==> src/rtl/hazard_ctrl_pkg.sv <==
// Shared types and constants for the pipeline stall/flush controller.
package hazard_ctrl_pkg;

  localparam int REG_W_DEF = 5;
  localparam int CNT_W_DEF = 32;

  typedef logic [REG_W_DEF-1:0] regbits_t;

  typedef logic [1:0] hazard_state_t;
  localparam hazard_state_t RUN    = 2'd0;
  localparam hazard_state_t DRAIN  = 2'd1;
  localparam hazard_state_t HALTED = 2'd2;

endpackage

==> src/rtl/hazard_ctrl_if.sv <==
// Hazard inputs from the datapath and pipeline-register controls back to it.
interface hazard_ctrl_if
  import hazard_ctrl_pkg::*;
#(
  parameter int CNT_W = CNT_W_DEF
) ();

  logic             ihit;
  logic             dhit;
  logic             ex_mem_read;
  regbits_t         ex_wsel;
  regbits_t         de_rsel1;
  regbits_t         de_rsel2;
  logic             de_use1;
  logic             de_use2;
  logic             redirect;
  logic             mem_dreq;
  logic             mem_halt;

  logic             pc_en;
  logic             ifde_en;
  logic             ifde_flush;
  logic             deex_en;
  logic             deex_flush;
  logic             exmem_en;
  logic             exmem_flush;
  logic             memwb_en;
  logic             halt;
  logic [CNT_W-1:0] stall_cnt;
  logic [CNT_W-1:0] flush_cnt;

  modport slave (
    input  ihit, dhit, ex_mem_read, ex_wsel, de_rsel1, de_rsel2,
           de_use1, de_use2, redirect, mem_dreq, mem_halt,
    output pc_en, ifde_en, ifde_flush, deex_en, deex_flush,
           exmem_en, exmem_flush, memwb_en, halt, stall_cnt, flush_cnt
  );

  modport master (
    output ihit, dhit, ex_mem_read, ex_wsel, de_rsel1, de_rsel2,
           de_use1, de_use2, redirect, mem_dreq, mem_halt,
    input  pc_en, ifde_en, ifde_flush, deex_en, deex_flush,
           exmem_en, exmem_flush, memwb_en, halt, stall_cnt, flush_cnt
  );

endinterface

==> src/rtl/hazard_ctrl_sat_counter.sv <==
// Up-counter that sticks at all-ones instead of wrapping.
module hazard_ctrl_sat_counter #(
  parameter int W = 32
) (
  input  logic         clk,
  input  logic         rst_n,
  input  logic         inc,
  input  logic         clear,
  output logic [W-1:0] count
);

  logic [W-1:0] count_q, count_d;

  always_comb begin
    count_d = count_q;
    if (clear)
      count_d = '0;
    else if (inc && (count_q != '1))
      count_d = count_q + 1'b1;
  end

  always_ff @(posedge clk or negedge rst_n) begin
    if (!rst_n)
      count_q <= '0;
    else
      count_q <= count_d;
  end

  assign count = count_q;

endmodule

==> src/rtl/hazard_ctrl.sv <==
// Stall/flush arbitration for the 5-stage pipeline, halt-drain FSM and perf counters.
module hazard_ctrl
  import hazard_ctrl_pkg::*;
#(
  parameter int CNT_W = CNT_W_DEF,
  parameter int REG_W = REG_W_DEF
) (
  input  logic       CLK,
  input  logic       nRST,
  hazard_ctrl_if.slave hif
);

  hazard_state_t    state_q, state_d;
  logic             halt_q, halt_d;
  logic             memwait, loaduse;
  logic             stall_inc, flush_inc;
  logic             pc_en, ifde_en, ifde_flush, deex_en, deex_flush;
  logic             exmem_en, exmem_flush, memwb_en;
  logic [REG_W-1:0] wsel, rs1, rs2;
  logic [CNT_W-1:0] stall_cnt, flush_cnt;

  assign wsel = hif.ex_wsel;
  assign rs1  = hif.de_rsel1;
  assign rs2  = hif.de_rsel2;

  always_comb begin
    memwait = hif.mem_dreq & ~hif.dhit;
    // x0 is never a real producer, so it cannot create a load-use dependency.
    loaduse = hif.ex_mem_read & (wsel != '0) &
              ((hif.de_use1 & (rs1 == wsel)) | (hif.de_use2 & (rs2 == wsel)));

    pc_en       = 1'b0;
    ifde_en     = 1'b0;
    ifde_flush  = 1'b0;
    deex_en     = 1'b0;
    deex_flush  = 1'b0;
    exmem_en    = 1'b0;
    exmem_flush = 1'b0;
    memwb_en    = 1'b0;
    state_d     = state_q;
    halt_d      = halt_q;
    stall_inc   = 1'b0;
    flush_inc   = 1'b0;

    case (state_q)
      RUN: begin
        if (!memwait) begin
          // Redirect outranks younger hazards: they sit on the wrong path.
          if (hif.redirect) begin
            pc_en      = 1'b1;
            ifde_flush = 1'b1;
            deex_flush = 1'b1;
            exmem_en   = 1'b1;
            memwb_en   = 1'b1;
          end else if (loaduse) begin
            deex_flush = 1'b1;
            exmem_en   = 1'b1;
            memwb_en   = 1'b1;
          end else if (!hif.ihit) begin
            ifde_flush = 1'b1;
            deex_en    = 1'b1;
            exmem_en   = 1'b1;
            memwb_en   = 1'b1;
          end else begin
            pc_en    = 1'b1;
            ifde_en  = 1'b1;
            deex_en  = 1'b1;
            exmem_en = 1'b1;
            memwb_en = 1'b1;
          end
          if (hif.mem_halt)
            state_d = DRAIN;
        end
        stall_inc = ~pc_en;
        flush_inc = ~memwait & hif.redirect;
      end
      DRAIN: begin
        ifde_flush  = 1'b1;
        deex_flush  = 1'b1;
        exmem_flush = 1'b1;
        memwb_en    = 1'b1;
        state_d     = HALTED;
        halt_d      = 1'b1;
      end
      HALTED: ;
      default: state_d = RUN;
    endcase
  end

  always_ff @(posedge CLK or negedge nRST) begin
    if (!nRST) begin
      state_q <= RUN;
      halt_q  <= 1'b0;
    end else begin
      state_q <= state_d;
      halt_q  <= halt_d;
    end
  end

  hazard_ctrl_sat_counter #(.W(CNT_W)) u_stall_cnt (
    .clk   (CLK),
    .rst_n (nRST),
    .inc   (stall_inc),
    .clear (1'b0),
    .count (stall_cnt)
  );

  hazard_ctrl_sat_counter #(.W(CNT_W)) u_flush_cnt (
    .clk   (CLK),
    .rst_n (nRST),
    .inc   (flush_inc),
    .clear (1'b0),
    .count (flush_cnt)
  );

  assign hif.pc_en       = pc_en;
  assign hif.ifde_en     = ifde_en;
  assign hif.ifde_flush  = ifde_flush;
  assign hif.deex_en     = deex_en;
  assign hif.deex_flush  = deex_flush;
  assign hif.exmem_en    = exmem_en;
  assign hif.exmem_flush = exmem_flush;
  assign hif.memwb_en    = memwb_en;
  assign hif.halt        = halt_q;
  assign hif.stall_cnt   = stall_cnt;
  assign hif.flush_cnt   = flush_cnt;

endmodule

==> src/flat_wrapper.sv <==
// flat-port wrapper written by rule: the top's interface ports become plain ports
module hazard_ctrl_flat import hazard_ctrl_pkg::*;
#(
  parameter int CNT_W = CNT_W_DEF,
  parameter int REG_W = REG_W_DEF
)
  (CLK, nRST, hif_ihit, hif_dhit, hif_ex_mem_read, hif_ex_wsel, hif_de_rsel1, hif_de_rsel2, hif_de_use1, hif_de_use2, hif_redirect, hif_mem_dreq, hif_mem_halt, hif_pc_en, hif_ifde_en, hif_ifde_flush, hif_deex_en, hif_deex_flush, hif_exmem_en, hif_exmem_flush, hif_memwb_en, hif_halt, hif_stall_cnt, hif_flush_cnt);
  hazard_ctrl_if #(.CNT_W(CNT_W)) hif_i ();
  input  logic CLK;
  input  logic nRST;
  input wire logic [$bits(hif_i.ihit)-1:0] hif_ihit;
  input wire logic [$bits(hif_i.dhit)-1:0] hif_dhit;
  input wire logic [$bits(hif_i.ex_mem_read)-1:0] hif_ex_mem_read;
  input wire logic [$bits(hif_i.ex_wsel)-1:0] hif_ex_wsel;
  input wire logic [$bits(hif_i.de_rsel1)-1:0] hif_de_rsel1;
  input wire logic [$bits(hif_i.de_rsel2)-1:0] hif_de_rsel2;
  input wire logic [$bits(hif_i.de_use1)-1:0] hif_de_use1;
  input wire logic [$bits(hif_i.de_use2)-1:0] hif_de_use2;
  input wire logic [$bits(hif_i.redirect)-1:0] hif_redirect;
  input wire logic [$bits(hif_i.mem_dreq)-1:0] hif_mem_dreq;
  input wire logic [$bits(hif_i.mem_halt)-1:0] hif_mem_halt;
  output wire logic [$bits(hif_i.pc_en)-1:0] hif_pc_en;
  output wire logic [$bits(hif_i.ifde_en)-1:0] hif_ifde_en;
  output wire logic [$bits(hif_i.ifde_flush)-1:0] hif_ifde_flush;
  output wire logic [$bits(hif_i.deex_en)-1:0] hif_deex_en;
  output wire logic [$bits(hif_i.deex_flush)-1:0] hif_deex_flush;
  output wire logic [$bits(hif_i.exmem_en)-1:0] hif_exmem_en;
  output wire logic [$bits(hif_i.exmem_flush)-1:0] hif_exmem_flush;
  output wire logic [$bits(hif_i.memwb_en)-1:0] hif_memwb_en;
  output wire logic [$bits(hif_i.halt)-1:0] hif_halt;
  output wire logic [$bits(hif_i.stall_cnt)-1:0] hif_stall_cnt;
  output wire logic [$bits(hif_i.flush_cnt)-1:0] hif_flush_cnt;
  assign hif_i.ihit = hif_ihit;
  assign hif_i.dhit = hif_dhit;
  assign hif_i.ex_mem_read = hif_ex_mem_read;
  assign hif_i.ex_wsel = hif_ex_wsel;
  assign hif_i.de_rsel1 = hif_de_rsel1;
  assign hif_i.de_rsel2 = hif_de_rsel2;
  assign hif_i.de_use1 = hif_de_use1;
  assign hif_i.de_use2 = hif_de_use2;
  assign hif_i.redirect = hif_redirect;
  assign hif_i.mem_dreq = hif_mem_dreq;
  assign hif_i.mem_halt = hif_mem_halt;
  assign hif_pc_en = hif_i.pc_en;
  assign hif_ifde_en = hif_i.ifde_en;
  assign hif_ifde_flush = hif_i.ifde_flush;
  assign hif_deex_en = hif_i.deex_en;
  assign hif_deex_flush = hif_i.deex_flush;
  assign hif_exmem_en = hif_i.exmem_en;
  assign hif_exmem_flush = hif_i.exmem_flush;
  assign hif_memwb_en = hif_i.memwb_en;
  assign hif_halt = hif_i.halt;
  assign hif_stall_cnt = hif_i.stall_cnt;
  assign hif_flush_cnt = hif_i.flush_cnt;
  hazard_ctrl #(.CNT_W(CNT_W), .REG_W(REG_W)) u_core (.CLK(CLK), .nRST(nRST), .hif(hif_i));
endmodule
==> config.mk <==
export PLATFORM = ihp-sg13g2
export DESIGN_NAME = hazard_ctrl_flat
export DESIGN_NICKNAME = d
export VERILOG_FILES = /design/src/rtl/hazard_ctrl_pkg.sv /design/src/rtl/hazard_ctrl_if.sv /design/src/rtl/hazard_ctrl_sat_counter.sv /design/src/rtl/hazard_ctrl.sv /design/src/flat_wrapper.sv
export SDC_FILE = /design/constraint.sdc
export NUM_CORES = 1
export LEC_CHECK = 0
export ABC_AREA = 1
export CAP_MARGIN = 20
export CORE_UTILIZATION = 50
export CTS_CLUSTER_DIAMETER = 80
export CTS_CLUSTER_SIZE = 7
export DETAILED_ROUTE_END_ITERATION = 16
export DONT_BUFFER_PORTS = 1
export PLACE_DENSITY = 0.7
export SETUP_SLACK_MARGIN = 0.15
export SLEW_MARGIN = 20
export SYNTH_ARGS = -nofsm -noshare
export SYNTH_HDL_FRONTEND = slang
export SYNTH_HIERARCHICAL = 1
export SYNTH_SLANG_ARGS = --single-unit
==> constraint.sdc <==
create_clock -name CLK -period 2.5 [get_ports CLK]
set_input_delay 0.25 -clock CLK [delete_from_list [all_inputs] [get_ports CLK]]
set_output_delay 0.25 -clock CLK [all_outputs]
set_load 0.1 [all_outputs]
==> flow_summary_export.csv, run 1 <==
group,metric,value,unit
status,run_status,"complete, but fails checks",
die,row_count,32,
synthesis,ys.flop_type,"dfrbpq_1",
die,die-area,25000,um2
clocking,clock_latency,340,ps
place,io_buffer_count,0,
route,metal2Wirelength,10100,um
timing,worst_slew_pin_slew,870,ps
synthesis,ys_ff_latch,67,
die,die_x,158,um
power,power_density,300,nW/um2
global_route,grt_max_degree,68,
die,fp.dieH,158,um
route,first_pass_iters,5,
route,wl_per_cell,23.1,um
die,io_pins,98,
route,drt-vias-per-instance,5.81,
job,cap_violations,0,
final_layout,drive_above_1_share,25.4,%
clocking,clock_sinks,67,
final_layout,antennaDiodeCount,0,
global_route,gr-usage-all-layers,9.05,%
timing,slew_headroom,65.3,%
critical_path,crit_top_cell,"buf_1",
timing,fin_crit_sh,110,%
place,pre_cts_slack,-97.9,ps
global_route,antenna_found_initial,0,
final_layout,nFillCells,774,
power,vdd_ir_drop_max,0.00959,V
route,ant_nets,0,
critical_path,worstPathMaxFanout,3,
timing,finalHoldViolCount,0,
global_route,grt_overflow,0,
power,p_total,2.94,mW
timing,fanout_violations,1,
critical_path,critical-path-slowest-cell,"dfrbpq_2",
clocking,cts_root_buf,"buf_4",
timing,slew_viol_final,0,
critical_path,slowest_delay,190,ps
place,dp_cells,654,
synthesis,ys_warn_count,6,
critical_path,cp_data_required_time,2710,ps
timing,worst_slack,-256,ps
critical_path,cp.arrival,2970,ps
critical_path,start_kind,"flip-flop",
synthesis,synth.avg_cell_area,12.9,um2
hold_path,hold_class,"in -> async",
timing,timing.fmax,0.363,GHz
route,wl_metal3,6640,um
timing,timing.hold.ws,18.1,ps
timing,min_period,2760,ps
synthesis,synthCells,588,
die,coreArea,14800,um2
power,power.leakage,366,nW
final_layout,syn_to_final_growth,29.4,%
critical_path,endpoint_kind,"flip-flop",
route,drt_wl_total,17600,um
clocking,cts_tree,"done",
final_layout,stdcell_count,763,
clocking,cts.htree.levels,4,
clocking,clock_path_buffers,2,
place,gp_congestion,0.489,
synthesis,synthesis.area,7560,um2
timing,grt_setup_unrepaired,"yes",
status,violations,"max-fanout violations, negative setup slack",
route,wl_metal4,877,um
clocking,clk_pin_slew_worst_paths,30,ps
global_route,grt_pass1_wl,25900,um
global_route,grt_pass1_vias,4088,
synthesis,synth_cell_type_count,26,
critical_path,crit_type,"reg -> reg",
route,drtIter0Drc,276,
die,nWellTaps,0,
die,start_util,51.1,%
clocking,cts_buffers,17,
route,drc,0,
route,routed-via-count,4434,
final_layout,nets,775,
place,dp_hpwl,11600,um
timing,finClkSkew,4.74,ps
synthesis,synth-seq-area-share,43.4,%
timing,setup_viol,32,
[through the flow]
stage / area (um2) / setup TNS, ps / util [%]
after CTS: 9030 / 0 / 61.0
after global placement: 8040 / -30.8 / 54.3
after floorplan: 7640 / -16000 / -
after global routing: 9790 / -11150 / 66.1
after detailed placement: 8040 / -1980 / 54.3
final: 9790 / -5070 / 66.1
[routing by layer]
| metal | part of all wire [%] | global-route usage [%] | vias to the layer above |
|---|---|---|---|
| Metal1 | - | - | 2283 |
| Metal2 | 57 | 24.9 | 1996 |
| Metal4 | 5.0 | 0.166 | 0 |
| Metal5 | 0 | 0 | - |
| Metal3 | 38 | 12.6 | 155 |
[state kept, by name (all words and copies together) (netlist names)]
name                      count
u_core/hif.halt               1
u_core/state_q                2
u_core/u_flush_cnt/count     32
u_core/u_stall_cnt/count     32
[cell usage after synthesis, types with 4 or more instances]
library cell / count / area, um2
nor2_1: 76 / 552
nor3_2: 11 / 180
a21oi_1: 6 / 54.4
nand2_1: 149 / 1080
xor2_1: 9 / 131
nand3_1: 68 / 617
nor2b_1: 6 / 54.4
nand4_1: 19 / 207
dfrbpq_1: 67 / 3280
nand2_2: 14 / 152
buf_1: 17 / 123
nor3_1: 55 / 499
nand2b_1: 4 / 36.3
inv_2: 7 / 50.8
buf_2: 6 / 54.4
inv_1: 61 / 332
[worst paths after layout]
path	start	to	slack, ps	depth (start not counted)
min in group CLK	hif_redirect	u_core/u_flush_cnt/count[14]$_DFFE_PN0P_	240	4
worst min-delay path	nRST	u_core/u_flush_cnt/count[27]$_DFFE_PN0P_	20	0
worst max-delay path	u_core/u_flush_cnt/count[0]$_DFFE_PN0P_	u_core/u_flush_cnt/count[6]$_DFFE_PN0P_	-260	35
worst min register to register	u_core/state_q[0]$_DFFE_PN0P_	u_core/state_q[1]$_DFFE_PN0P_	280	1
worst max register to register	u_core/u_flush_cnt/count[0]$_DFFE_PN0P_	u_core/u_flush_cnt/count[6]$_DFFE_PN0P_	-260	35
max in group asynchronous	nRST	u_core/u_stall_cnt/count[10]$_DFFE_PN0P_	2440	0
[layout by cell type (no fill, tap or decap), drive strengths merged]
cell and instances:
buf 183, nand2 163, inv 81, nor2 77, nand3 68, dfrbpq 67, nor3 66, nand4 19
xor2 9, a21oi 7, nor2b 6, nand2b 4, tielo 4, xnor2 2, nor4 2, a21o 1
nand3b 1, dlygate4sd3 1, and2 1, o21ai 1
[kinds of logic after synthesis]
group | count (synthesis) | share of synthesized area [%]
xor+xnor | 11 | 2.11
other cells | 1 | 0.0960
compound gates | 9 | 1.20
flops | 67 | 43.4
simple gates | 407 | 45.4
buf+inv | 93 | 7.80
[worst max-delay path: cells and delay by family (launching register included)]
| kind | cells | cell delay [ps] |
|---|---|---|
| AND/OR/NAND/NOR | 8 | 570 |
| flip-flops | 1 | 190 |
| buffers and inverters | 27 | 1850 |
[area by class of cell]
cell class	count	area, um2	area share [%]
clock buffer	19	406	4.15
clock inverter	13	70.8	0.723
inverter	68	394	4.02
multi-input combinational	427	4040	41.3
sequential	67	3300	33.8
tie	4	29.0	0.297
timing repair buffer	165	1540	15.7
[repair_timing]
action / in CTS / in global routing
hold buffers: 1 / 0
endpoints found under the hold margin: 1 / 0
pin swaps: 11 / 19
resized for setup: 26 / 128
setup buffers: 55 / 21
setup endpoints to repair: 61 / 64
gates cloned: 0 / 0
[power breakdown]
group / internal, mW / total [mW] / switching, mW
Clock: 0.507 / 0.830 / 0.324
Combinational: 0.171 / 0.595 / 0.424
Sequential: 1.50 / 1.51 / 0.0183
Total: 2.17 / 2.94 / 0.766
Power figures use the tool's default switching activity.
==> run 2, diff against run 1 <==
--- a/config.mk
+++ b/config.mk
@@ -6,13 +6,13 @@
 export NUM_CORES = 1
 export LEC_CHECK = 0
 export ABC_AREA = 1
+export BUFFER_PORTS_ARGS = -buffer_cell sg13g2_buf_1
 export CAP_MARGIN = 20
 export CORE_UTILIZATION = 50
 export CTS_CLUSTER_DIAMETER = 80
 export CTS_CLUSTER_SIZE = 7
 export DETAILED_ROUTE_END_ITERATION = 16
-export DONT_BUFFER_PORTS = 1
-export PLACE_DENSITY = 0.7
+export PLACE_DENSITY = 0.78
 export SETUP_SLACK_MARGIN = 0.15
 export SLEW_MARGIN = 20
 export SYNTH_ARGS = -nofsm -noshare
==> run 2 against run 1 <==
  * The run still ends with max-fanout violations, negative setup slack unresolved
  * Sequential power is essentially flat
  * Design area shrank 0.52%
  * Non-clock buffer count grew 20
  * Clock skew grew 3.0 ps
  * Routed wire length shrank 4.9%
  * Core utilization shrank 0.34 points
  * First-iteration DRC count shrank 5.1%
  * Total power grew 2.2%
  * Worst hold slack gained 49 ps
  * Critical path type unchanged
  * Critical endpoint unchanged
  * Largest cell class unchanged
  * Highest routed layer unchanged
==> flow_summary_export.csv, run 2 (synthesis results as in run 1) <==
group,metric,value,unit
global_route,antenna_found_initial,0,
place,post_dp_cell_area,8500,um2
timing,finClkSkew,7.72,ps
job,cap_violations,0,
die,start_util,51.1,%
power,p_int,2.20,mW
clocking,cts_tree,"done",
place,dp_cells,709,
route,drt-vias-per-instance,5.75,
power,switching_share,26.6,%
power,power.switching,0.798,mW
timing,min_period,2570,ps
route,ant_nets,0,
power,power.leakage,370,nW
final_layout,syn_to_final_growth,28.7,%
clocking,clock_latency,340,ps
place,dp_hpwl,11900,um
die,die-area,25000,um2
final_layout,final_area,9730,um2
final_layout,antennaDiodeCount,0,
timing,timing.fmax,0.389,GHz
clocking,cts.htree.levels,4,
clocking,clock_sinks,67,
final_layout,layout_commonest_cell,"buf_1",
power,pwr-share-clk,27.8,%
timing,slew_headroom,82.0,%
timing,finalHoldViolCount,0,
critical_path,critical-path-slowest-cell,"dfrbpq_2",
timing,setup_viol,32,
place,gp_congestion,0.511,
die,nWellTaps,0,
route,drt_wl_total,16700,um
critical_path,worstPathMaxFanout,7,
timing,fanout_violations,1,
die,coreArea,14800,um2
power,p_seq_share,50.3,%
final_layout,final_cell_mix,"buf_1, nand2_1, nor2_1",
global_route,grt_max_degree,40,
critical_path,cp_data_required_time,2720,ps
die,fp.dieH,158,um
route,drc,0,
timing,worst_slew_pin_slew,451,ps
clocking,clk_pin_slew_worst_paths,30,ps
status,violations,"max-fanout violations, negative setup slack",
timing,grt_setup_unrepaired,"yes",
global_route,grt_pass1_wl,25800,um
place,io_buffer_count,97,
clocking,clock_path_buffers,2,
global_route,grt_overflow,0,
final_layout,drive_above_1_share,18.4,%
timing,slew_viol_final,0,
route,routed-via-count,4503,
power,power_density,309,nW/um2
global_route,grt_pass1_vias,4133,
critical_path,endpoint_kind,"flip-flop",
timing,tns,-1450,ps
power,comb_power_share,21.9,%
critical_path,slowest_delay,190,ps
clocking,cts_buffers,17,
clocking,cts_hold_buffers,0,
route,wl_per_cell,21.4,um
critical_path,crit_family,"simple AND/OR/NAND/NOR gates",
critical_path,worstPathCellList,"nand2_2 > nor3_2 > nand4_1 > nor3_2 > nand4_1 > buf_2 > nor3_2 > nand4_1 > nor3_2 > nand4_1 > nor3_2 > nand4_1 > buf_1 > nor3_2 > nand3_1 > nand2_2 > nand2_2 > buf_4 > buf_8 > nand2_1 > nand2_1",
timing,worst_slack,-69.0,ps
critical_path,start_kind,"flip-flop",
hold_path,hold_class,"in -> reg",
critical_path,cp.arrival,2790,ps
global_route,gr-usage-all-layers,8.86,%
route,first_pass_iters,5,
status,run_status,"complete, but fails checks",
final_layout,nets,795,
die,die_x,158,um
die,io_pins,98,
critical_path,crit_type,"reg -> reg",
critical_path,crit_buf_inv,4,
clocking,cts_root_buf,"buf_4",
die,row_count,32,
route,drtIter0Drc,262,
final_layout,stdcell_count,783,
critical_path,crit_top_cell,"nor3_2",
power,vdd_ir_drop_max,0.00615,V
timing,fin_crit_sh,103,%
[run 2: cell count changes in the layout (fill, tap and decap cells not counted), sizes merged]
cell | before | now
dlygate4sd3 | 1 | 0
buf | 183 | 204
[run 2: worst reg2reg max path, delay by kind of cell, from the launching register on]
kind | cells | stage delay [ps]
buffers and inverters | 4 | 420
DFF | 1 | 190
and+or+nand+nor | 17 | 1830
[run 2: timing repair]
item | 4_1_cts | 5_1_grt
setup buffers | 25 | 17
endpoints found under the setup margin | 55 | 62
pin swaps | 3 | 18
gates resized for setup | 15 | 72
[run 2: through the flow]
step | hold slack, ps | setup slack, ps | power (mW) | utilization (%)
6_report | 67.2 | -69.0 | 3.00 | 65.7
5_1_grt | 54.1 | -288 | 3.10 | 65.7
4_1_cts | 64.6 | 102 | 2.91 | 62.4
3_5_place_dp | 280 | -101 | 2.04 | 57.4
3_3_place_gp | 271 | 94.7 | 2.04 | 57.4
2_1_floorplan | 259 | -432 | 1.93 | -
[run 2: cell type report]
| class | instances | area (um2) |
|---|---|---|
| Clock buffer | 19 | 406 |
| Clock inverter | 13 | 70.8 |
| Fill cell | 770 | 5070 |
| Inverter | 68 | 386 |
| Multi-Input combinational cell | 427 | 3880 |
| Sequential cell | 67 | 3300 |
| Tie cell | 4 | 29.0 |
| Timing Repair Buffer | 185 | 1650 |
[run 2: power by group through the flow]
stage	combinational (mW)	sequential [mW]	clock, mW
3_5_place_dp	0.516	1.53	0
5_1_grt	0.691	1.51	0.900
2_1_floorplan	0.330	1.60	0
4_1_cts	0.550	1.51	0.849
6_report	0.657	1.51	0.836
3_3_place_gp	0.510	1.53	0
[run 2: final timing paths]
kind                       slack, ps                                        to                                    start  depth (start not counted)
max in group asynchronous       1600   u_core/u_flush_cnt/count[9]$_DFFE_PN0P_                                     nRST                          4
min                               70             u_core/state_q[0]$_DFFE_PN0P_                             hif_mem_halt                          2
max reg2reg                      -70   u_core/u_flush_cnt/count[6]$_DFFE_PN0P_  u_core/u_flush_cnt/count[1]$_DFFE_PN0P_                         21
min reg2reg                      290               u_core/hif.halt$_DFFE_PN0P_              u_core/hif.halt$_DFFE_PN0P_                          1
max                              -70   u_core/u_flush_cnt/count[6]$_DFFE_PN0P_  u_core/u_flush_cnt/count[1]$_DFFE_PN0P_                         21
min in group asynchronous        240  u_core/u_flush_cnt/count[29]$_DFFE_PN0P_                                     nRST                          1
[run 2: layer usage]
layer	track usage [%]	routed length (um)	vias up
Metal1	-	-	2320
Metal2	24.5	9460	2000
Metal3	12.1	6450	183
Metal4	0.221	817	0
Metal5	0	0	-
